$ cat config.mk
export PLATFORM = asap7
export DESIGN_NAME = vga_timing_gen
export DESIGN_NICKNAME = d
export VERILOG_FILES = /design/src/rtl/vga_timing_gen.sv
export SDC_FILE = /design/constraint.sdc
export NUM_CORES = 1
export LEC_CHECK = 0
export ABC_AREA = 1
export CAP_MARGIN = 40
export CORE_UTILIZATION = 30
export CORNER = WC
export CTS_CLUSTER_DIAMETER = 20
export DETAILED_ROUTE_END_ITERATION = 7
export DONT_BUFFER_PORTS = 1
export GPL_TIMING_DRIVEN = 1
export PLACE_DENSITY_LB_ADDON = 0.2
export RECOVER_POWER = 100
export SYNTH_ARGS = -nofsm -noshare
export SYNTH_HDL_FRONTEND = slang
export SYNTH_SLANG_ARGS = --single-unit
$ cat constraint.sdc
# times in ps, capacitances in fF
create_clock -name clock -period 400 [get_ports clock]
set_clock_uncertainty 15 [all_clocks]
set_input_delay 80 -clock clock [delete_from_list [all_inputs] [get_ports clock]]
set_output_delay 80 -clock clock [all_outputs]
set_load 2 [all_outputs]
$ cat src/rtl/vga_timing_gen.sv
`timescale 1ns/1ps
// vga_timing_gen: pixel-clock enable, raster counters and decoded sync/blank
// signals for a VGA raster (640x480@60 Hz with the default parameters).
// col/row are the counter registers themselves. Every decoded output is
// combinational from them, so they line up with col/row with no offset.
// Downstream stages sample col/row/blank in the pixel_en cycle.
module vga_timing_gen #(
    parameter int H_VISIBLE = 640,
    parameter int H_FP      = 16,
    parameter int H_SYNC    = 96,
    parameter int H_BP      = 48,
    parameter int V_VISIBLE = 480,
    parameter int V_FP      = 10,
    parameter int V_SYNC    = 2,
    parameter int V_BP      = 33,
    parameter int CLK_DIV   = 2,
    parameter int WIDTH     = 10
) (
    input  logic             clock,
    input  logic             reset,
    output logic             pixel_en,
    output logic [WIDTH-1:0] col,
    output logic [WIDTH-1:0] row,
    output logic             hsync_n,
    output logic             vsync_n,
    output logic             blank,
    output logic             line_start,
    output logic             frame_start
);

    localparam int H_TOTAL   = H_VISIBLE + H_FP + H_SYNC + H_BP;
    localparam int V_TOTAL   = V_VISIBLE + V_FP + V_SYNC + V_BP;
    localparam int MAX_TOTAL = (H_TOTAL > V_TOTAL) ? H_TOTAL : V_TOTAL;
    localparam int DIV_W     = (CLK_DIV > 1) ? $clog2(CLK_DIV) : 1;

    localparam logic [DIV_W-1:0] DIV_LAST = DIV_W'(CLK_DIV - 1);
    localparam logic [WIDTH-1:0] H_LAST   = WIDTH'(H_TOTAL - 1);
    localparam logic [WIDTH-1:0] V_LAST   = WIDTH'(V_TOTAL - 1);
    localparam logic [WIDTH-1:0] H_VIS    = WIDTH'(H_VISIBLE);
    localparam logic [WIDTH-1:0] V_VIS    = WIDTH'(V_VISIBLE);
    localparam logic [WIDTH-1:0] HS_FIRST = WIDTH'(H_VISIBLE + H_FP);
    localparam logic [WIDTH-1:0] HS_LAST  = WIDTH'(H_VISIBLE + H_FP + H_SYNC - 1);
    localparam logic [WIDTH-1:0] VS_FIRST = WIDTH'(V_VISIBLE + V_FP);
    localparam logic [WIDTH-1:0] VS_LAST  = WIDTH'(V_VISIBLE + V_FP + V_SYNC - 1);

    // Parameter sanity: a zero divider or counters too narrow for the raster
    // would silently produce a broken picture, so stop at elaboration.
    if (CLK_DIV < 1) begin : g_bad_div
        $error("vga_timing_gen: CLK_DIV must be >= 1");
    end
    if ((longint'(1) << WIDTH) < longint'(MAX_TOTAL)) begin : g_bad_width
        $error("vga_timing_gen: WIDTH too small for H_TOTAL/V_TOTAL");
    end

    logic [DIV_W-1:0] div_q, div_d;
    logic [WIDTH-1:0] col_q, col_d;
    logic [WIDTH-1:0] row_q, row_d;
    logic             h_sync_phase;
    logic             v_sync_phase;

    // Reset overrides the enable so no pixel advance can leak through it.
    assign pixel_en = (div_q == DIV_LAST) && !reset;

    // Next divider value: count 0..CLK_DIV-1 and wrap.
    always_comb begin
        div_d = div_q + DIV_W'(1);
        if (div_q == DIV_LAST) begin
            div_d = '0;
        end
    end

    // Next raster position: advance one pixel on pixel_en, wrapping the line
    // and then the frame.
    always_comb begin
        col_d = col_q;
        row_d = row_q;
        if (pixel_en) begin
            if (col_q != H_LAST) begin
                col_d = col_q + WIDTH'(1);
            end else begin
                col_d = '0;
                if (row_q != V_LAST) begin
                    row_d = row_q + WIDTH'(1);
                end else begin
                    row_d = '0;
                end
            end
        end
    end

    // Divider and raster counter registers with synchronous reset to (0,0).
    always_ff @(posedge clock) begin
        if (reset) begin
            div_q <= '0;
            col_q <= '0;
            row_q <= '0;
        end else begin
            div_q <= div_d;
            col_q <= col_d;
            row_q <= row_d;
        end
    end

    // Phase decode straight from the counters; vsync covers whole lines,
    // porch columns included.
    always_comb begin
        h_sync_phase = (col_q >= HS_FIRST) && (col_q <= HS_LAST);
        v_sync_phase = (row_q >= VS_FIRST) && (row_q <= VS_LAST);
    end

    assign col         = col_q;
    assign row         = row_q;
    assign hsync_n     = !h_sync_phase;
    assign vsync_n     = !v_sync_phase;
    assign blank       = (col_q >= H_VIS) || (row_q >= V_VIS);
    assign line_start  = pixel_en && (col_q == '0);
    assign frame_start = pixel_en && (col_q == '0) && (row_q == '0);

endmodule

==> results of run 1 <==
-- state kept, by name (all words and copies together), names as in the netlist --
signal  flops
col        10
row        10
div_q       1
-- worst max path at each step --
stage | end | slack [ps] | cells past startpoint
2_1_floorplan | frame_start | 10 | 4
3_3_place_gp | row[0]$_SDFFE_PP0P_ | 27 | 6
3_5_place_dp | col[9]$_SDFFE_PP0P_ | 25 | 6
4_1_cts | frame_start | -32 | 4
5_1_grt | frame_start | -43 | 4
6_report | frame_start | -33 | 4
-- cell families (layout without fill, tap and decap cells) --
logic type	count (synthesis)	in the layout	share of synthesized area, %
AO/OA/AOI/OAI	26	26	13.9
XOR/XNOR	1	1	0.808
buffers and inverters	32	79	7.57
flip-flops	21	21	30.9
AND/OR/NAND/NOR	88	88	46.9
-- metrics by stage --
| step | setup TNS, ps | worst slack [ps] |
|---|---|---|
| floorplan | 0 | 9.68 |
| global placement | 0 | 27.3 |
| detailed placement | 0 | 24.8 |
| CTS | -101 | -32.2 |
| global route | -235 | -43.3 |
| finish | -109 | -32.6 |
-- layout make-up --
cell class | instances | area [sq um]
inverters | 30 | 1.33
repair buffers | 45 | 3.53
multi-input cells | 115 | 12.5
flip-flops and latches | 21 | 6.12
well taps | 58 | 1.69
clock buffers | 4 | 0.292
fillers | 351 | 37.9
-- cells in the final DEF, fill, tap and decap left out, types with 2 or more instances in the layout --
master,instances
NOR2x1,20
BUFx2,40
DFFHQNx1,21
AND3x1,7
AND3x2,3
BUFx3,7
NOR2x2,7
AND4x1,2
NAND3x1,6
OR3x1,3
NAND2x1,17
AND2x2,11
NAND2x2,3
INVx1,29
AND3x4,2
OA21x2,3
BUFx6f,2
AOI21x1,10
OAI21x1,4
AO21x1,8
-- layer usage --
metal  part of all wire, %  track usage, %  vias up
M2                      40            11.3      767
M7                       0               0        -
M4                     8.2            1.87       19
M3                      47            10.9       50
M5                     3.6            1.61        0
M1                       -               -      627
M6                       0               0        0
-- timing repair --
action / in CTS / in global routing
setup buffers: 15 / 10
pin swaps: 7 / 11
endpoints found under the hold margin: 6 / 0
setup endpoints to repair: 5 / 12
cloned: 0 / 0
hold buffers: 1 / 0
resized for setup: 7 / 15
-- where the power goes --
part	internal, mW	total [mW]	leakage, nW	switching [mW]
clock network	0.00795	0.0230	3.77	0.0151
registers	0.0491	0.0496	53.4	0.000413
logic	0.00317	0.00740	284	0.00395
==> flow_summary.ini, run 1 <==
[outcome]
status = complete, but fails checks
violations = setup timing

[synth]
yosysTopAreaCell = DFFHQNx1
yosysTopAreaCellShare_pct = 30.9
synthFlopType = DFFHQNx1
synthesis.area_sq_um = 19.8
ys_ff_latch = 21
async_flop_share_pct = 0
synth_area_leaders = DFFHQNx1 (31%), NOR2x1 (9.3%), NAND2x1 (8.4%), INVx1 (6.4%), AOI21x1 (5.9%)
netlist_instances = 168
yosysSeqAreaShare_pct = 30.9
ys.warnings.count = 1
avgSynthCellArea_sq_um = 0.118
synth_most_common_cell = INVx1
synth_commonest_cells = INVx1 (29), DFFHQNx1 (21), NOR2x1 (21), NAND2x1 (19), AND2x2 (11)
syn_nets = 170
ys_types = 27

[floorplanning]
die_y_um = 10.1
die-area_sq_um = 103
core_area_sq_um = 63.4
floorplan.initialDensity_pct = 31.3
ios = 28
num_rows = 29
chipWidth_um = 10.1

[sta]
min_period_ps = 433
setup_violations = 9
timing.fmax_ghz = 2.31
tightest_slew_ps = 97.8
worst_slack_ps = -32.6
rsz0062_at_grt = true
slew_headroom_pct = 69.4
slew_viol_final = 0
hold_violations = 0
timing.final.crit_share_pct = 108
holdWs_ps = 4.18

[worst_setup_path]
end_kind = output port
slowest_stage = DFFHQNx1
critical-path-top-delay-family = simple AND/OR/NAND/NOR gates
crit_path_cell_trace = AND2x2 -> AND2x2 -> AND3x4 -> AND4x2
worstReg2RegStart = col[9]$_SDFFE_PP0P_
regToRegSetupSlack_ps = -4
path_common_cell = AND2x2
max_stage_delay_ps = 99
cp_max_fo = 3
cp_num_buf_inv = 0
required_ps = 305
reg2reg_depth = 9
cp-startpoint = col[5]$_SDFFE_PP0P_
worst-setup-path-type = reg -> out
r2r-end = row[9]$_SDFFE_PP0P_
cp-start-kind = flip-flop
arrival_ps = 338

[detailed_routing]
route.detailed.drc = 0
vias_per_cell = 5.36
wl_m3_um = 198
ant_nets = 0
drtIter0Drc = 22
wl_per_cell_um = 1.53
postRouteWirelength_um = 417
drtPass1Iterations = 3
wl_m4_um = 34
vias = 1463
m2_length_um = 168

[finish]
synthToLayoutAreaGrowth_pct = 28.4
fin_util_pct = 40.2
drive_gt1_share_pct = 39.5
stdcell_count = 273
antenna_cells = 0
final_nets = 218
design_area_sq_um = 25.5

[worst_hold_path]
worstHoldStart = reset
whs_path_depth = 2
hold_end = col[6]$_SDFFE_PP0P_
hold_class = in -> reg

[placement]
portBuffers = 0
gp_congestion = 0.515
postPlaceCellArea_sq_um = 22.8
dp_cells = 243
dp_hpwl_um = 323

[clock_network]
cts_tree = done
cts-root-buf = BUFx2
path_clk_slew_ps = 58
clk_latency_ps = 71
cts_num_sinks = 21
htreeDepth = 1
numCtsBuffers = 3
clockBufferDepth = 2

[global_routing]
grt_use_total_pct = 5.29
grt_pass1_vias = 1475
grt_max_degree = 12
grt_overflow = 0
grt_pass1_wl_um = 677

[run]
max_cap_viol_count = 0

[power_and_ir_drop]
power.leakage_nw = 341
powerDensity_nw_per_um2 = 3140
finalPower_uw = 80.0
vdd_drop_max_mv = 0.843
No activity file was read; power rests on OpenSTA's default activity.
==> run 2: changes to the inputs <==
CORE_UTILIZATION = 40   (was 30)
GPL_ROUTABILITY_DRIVEN = 1   (was not set)
==> run 2 against run 1 <==
  * The flow still finishes with violations (setup timing)
  * Cell area shrank 3.9%
  * Clock power fell by 3%
  * Critical path depth did not move
  * Sequential cell count unchanged
  * Via count down 0.21%
  * Cell count down 4.8%
  * Combinational power grew 5.3%
  * Global-route usage is 0.86 points higher
  * Sequential power hardly changed
==> flow_summary.ini, run 2 (synthesis results as in run 1) <==
[finish]
drive_gt1_share_pct = 36.2
final_nets = 213
synthToLayoutAreaGrowth_pct = 23.4
final_common_cell = BUFx2
layout_common_cells = BUFx2 (39), INVx1 (28), DFFHQNx1 (21)
design_area_sq_um = 24.5
antenna_cells = 0
fin_util_pct = 52.1

[run]
max_cap_viol_count = 0

[worst_setup_path]
crit_path_cell_trace = AND2x2 -> AND2x2 -> AND3x1 -> AND4x2
cp-start-kind = flip-flop
path_depth = 4
reg2reg_depth = 7
critical-path-top-delay-family = simple AND/OR/NAND/NOR gates
cp_num_buf_inv = 0
regToRegSetupSlack_ps = -11
worst-setup-path-type = reg -> out
end_kind = output port
slowest_stage = DFFHQNx1
cp_max_fo = 2
arrival_ps = 332
path_common_cell = AND2x2
max_stage_delay_ps = 95
required_ps = 305

[sta]
hold_violations = 0
timing.fmax_ghz = 2.34
timing.final.crit_share_pct = 107
min_period_ps = 427
tightest_slew_ps = 113
rsz0062_at_grt = true
worst_slack_ps = -26.7
fin_setup_tns_ps = -151
setup_violations = 11
slew_viol_final = 0
slew_headroom_pct = 64.8

[power_and_ir_drop]
power.leakage_nw = 317
p_int_uw = 60.5
vdd_drop_max_mv = 0.898
finalPower_uw = 79.7
powerDensity_nw_per_um2 = 3260
combPwrFrac_pct = 9.8
swShare_pct = 23.7
p_clk_share_pct = 28.1
pwr-share-seq_pct = 62.1
switchingPower_uw = 18.9

[floorplanning]
num_rows = 25
die_y_um = 9.04
ios = 28
die-area_sq_um = 81.8
chipWidth_um = 9.04
core_area_sq_um = 47.0
floorplan.initialDensity_pct = 42.2

[placement]
postPlaceCellArea_sq_um = 22.2
portBuffers = 0
dp_hpwl_um = 307
gp_congestion = 0.532

[clock_network]
clk_latency_ps = 69
htreeDepth = 1
clockBufferDepth = 2
numCtsBuffers = 3
path_clk_slew_ps = 57
cts_tree = done
cts_num_sinks = 21
cts-root-buf = BUFx2

[detailed_routing]
wl_m3_um = 198
vias_per_cell = 5.62
wl_per_cell_um = 1.54
vias = 1460
drtPass1Iterations = 3
route.detailed.drc = 0
postRouteWirelength_um = 401
m2_length_um = 156
drtIter0Drc = 7
wl_m4_um = 34
ant_nets = 0

[global_routing]
grt_overflow = 0
grt_max_degree = 12
grt_pass1_wl_um = 627
grt_use_total_pct = 6.15
grt_pass1_vias = 1408

[worst_hold_path]
whs_path_depth = 3
hold_class = in -> reg

[outcome]
violations = setup timing
status = complete, but fails checks
## run 2: final timing paths
path	start	endpoint
worst min-delay path	reset	row[9]$_SDFFE_PP0P_
worst max register to register	div_q$_SDFF_PP0_	row[0]$_SDFFE_PP0P_
worst min register to register	row[5]$_SDFFE_PP0P_	row[5]$_SDFFE_PP0P_
worst max-delay path	col[5]$_SDFFE_PP0P_	frame_start
## run 2: metal layers
metal	global-route usage, %	part of all wire [%]	up-vias
M1	-	-	618
M2	13.7	39	770
M3	12.7	49	57
M4	1.77	8.5	15
M5	1.58	3.0	0
M6	0	0	0
M7	0	0	-
## run 2: layout make-up
class | instances | area [sq um]
Fill cell | 275 | 22.5
Multi-Input combinational cell | 115 | 12.2
Sequential cell | 21 | 6.12
Timing Repair Buffer | 40 | 3.05
Tap cell | 50 | 1.46
Inverter | 30 | 1.36
Clock buffer | 4 | 0.292
## run 2: tightest hold or removal path, delay by kind of cell
family | cells | cell delay, ps
simple gates | 1 | 15
compound gates | 2 | 27
## run 2: per-stage QoR
| step | setup WS, ps | hold slack [ps] | cells |
|---|---|---|---|
| 2_1_floorplan | 9.68 | 67.8 | 168 |
| 3_3_place_gp | 30.4 | 59.5 | 230 |
| 3_5_place_dp | 24.2 | 59.2 | 230 |
| 4_1_cts | -28.9 | 1.08 | 255 |
| 5_1_grt | -37.5 | 7.70 | 260 |
| 6_report | -26.7 | 9.34 | 260 |
## run 2: power by group through the flow
| stage | combinational, mW | sequential (mW) | clock, mW |
|---|---|---|---|
| 6_report | 0.00779 | 0.0495 | 0.0224 |
| 5_1_grt | 0.00815 | 0.0496 | 0.0238 |
| 4_1_cts | 0.00759 | 0.0496 | 0.0228 |
| 3_5_place_dp | 0.00624 | 0.0518 | 0 |
| 3_3_place_gp | 0.00617 | 0.0518 | 0 |
| 2_1_floorplan | 0.00529 | 0.0520 | 0 |
## run 2: repair_timing
action                                  CTS  global route
setup buffers                            19             4
endpoints found under the setup margin    5            11
hold endpoints to repair                  4             1
gates resized for setup                   9             3
gates cloned                              0             0
hold buffers                              2             1
pin swaps                                 5             6
==> run 3: changes to the inputs <==
CORE_ASPECT_RATIO = 0.5   (was not set)
REMOVE_ABC_BUFFERS = 1   (was not set)
==> run 3 against run 2 <==
  * The run still ends with setup timing unresolved
  * Global-route usage up 0.29 points
  * Cell count fell by 4.2%
  * Wire length up 1.0%
  * Sequential cell count stayed put
  * Register-to-register slack better by 25 ps
  * Clock power is 3% higher
  * Critical path type unchanged
  * Largest cell class unchanged
  * Largest power group unchanged
  * Highest routed layer unchanged
==> flow_summary.ini, run 3 (synthesis results as in run 1) <==
[outcome]
status = complete, but fails checks
violations = setup timing

[worst_setup_path]
cp-start-kind = flip-flop
worstReg2RegStart = col[9]$_SDFFE_PP0P_
arrival_ps = 330
r2r-end = row[7]$_SDFFE_PP0P_
end_kind = output port
regToRegSetupSlack_ps = 14
worst-setup-path-type = reg -> out
cp-startpoint = col[4]$_SDFFE_PP0P_
timing.critical_path.to = frame_start
reg2reg_depth = 7
cp_max_fo = 3
required_ps = 305

[sta]
setup_violations = 5
min_period_ps = 425
tightest_slew_ps = 113
slew_headroom_pct = 64.5
slew_viol_final = 0
timing.final.crit_share_pct = 106
rsz0062_at_grt = true
hold_violations = 0
timing.fmax_ghz = 2.35
worst_slack_ps = -25.2

[detailed_routing]
postRouteWirelength_um = 405
wl_m4_um = 31
route.detailed.drc = 0
vias = 1521
drtIter0Drc = 29
wl_m3_um = 182
ant_nets = 0
m2_length_um = 171
drtPass1Iterations = 2
wl_per_cell_um = 1.63
vias_per_cell = 6.11

[finish]
synthToLayoutAreaGrowth_pct = 22.0
fin_util_pct = 50.4
layout_common_cells = BUFx2 (46), INVx1 (29), NOR2x1 (22)
antenna_cells = 0
final_nets = 216
final_common_cell = BUFx2
design_area_sq_um = 24.2
drive_gt1_share_pct = 37.1

[power_and_ir_drop]
power.leakage_nw = 320
powerDensity_nw_per_um2 = 3300
vdd_drop_max_mv = 1.43

[floorplanning]
die-area_sq_um = 83.5
die_y_um = 6.98
num_rows = 18
ios = 28
floorplan.initialDensity_pct = 41.3
core_area_sq_um = 48.0
chipWidth_um = 12.0

[clock_network]
numCtsBuffers = 3
cts-root-buf = BUFx2
path_clk_slew_ps = 56
cts_tree = done
htreeDepth = 1
cts_num_sinks = 21
clockBufferDepth = 2
clk_latency_ps = 71

[global_routing]
grt_max_degree = 12
grt_pass1_vias = 1419
grt_use_total_pct = 6.44
grt_overflow = 0
grt_pass1_wl_um = 680

[placement]
postPlaceCellArea_sq_um = 22.2
dp_hpwl_um = 316
gp_congestion = 0.511
portBuffers = 0

[worst_hold_path]
hold_class = in -> reg
worstHoldStart = reset

[run]
max_cap_viol_count = 0
## run 3: cell type report
class                           count  area [sq um]
Timing Repair Buffer               43          3.15
Inverter                           30          1.33
Tap cell                           36          1.05
Sequential cell                    21          6.12
Fill cell                         281          23.8
Multi-Input combinational cell    115          12.3
Clock buffer                        4         0.292
## run 3: timing repair
| action | 4_1_cts | 5_1_grt |
|---|---|---|
| hold buffers | 1 | 0 |
| setup endpoints to repair | 5 | 6 |
| pin swaps | 7 | 10 |
| hold endpoints to repair | 6 | 0 |
| resized for setup | 6 | 6 |
| setup buffers | 16 | 6 |
## run 3: layer usage
metal / GRT usage (%) / up-vias / part of all wire (%)
M7: 0 / - / 0
M6: 0 / 0 / 0
M5: 1.54 / 0 / 4.7
M4: 2.42 / 22 / 7.7
M3: 12.0 / 67 / 45
M2: 15.6 / 808 / 42
M1: - / 624 / -
## run 3: worst max-delay path, stage by stage (launching register included)
cell and delay [ps]:
DFFHQNx1 96, AND2x2 37, AND2x2 30, AND3x4 40, AND4x2 56
## run 3: worst min-delay path by stage
stage,cells past startpoint,slack [ps],end
after floorplan,1,56,row[2]$_SDFFE_PP0P_
after CTS,2,4,col[6]$_SDFFE_PP0P_
after global routing,2,2,col[7]$_SDFFE_PP0P_
after detailed placement,1,60,row[2]$_SDFFE_PP0P_
after global placement,1,60,row[2]$_SDFFE_PP0P_
final,2,5,col[6]$_SDFFE_PP0P_
## run 3: report_power, final
part | internal (mW) | total, mW | switching, mW
combinational | 0.00298 | 0.00714 | 0.00390
sequential | 0.0491 | 0.0496 | 0.000406
clock | 0.00795 | 0.0231 | 0.0152
total | 0.0600 | 0.0798 | 0.0195
## run 3: through the flow
step                total power [mW]  instances  setup slack [ps]  TNS (ps)  hold WS (ps)
floorplan                     0.0568        166              9.68         0          56.3
global placement              0.0580        222              26.8         0          60.0
detailed placement            0.0580        222              27.8         0          59.9
CTS                           0.0802        243             -31.4     -86.8          4.28
global route                  0.0821        249             -38.2      -147          2.07
finish                        0.0798        249             -25.2     -82.6          4.97
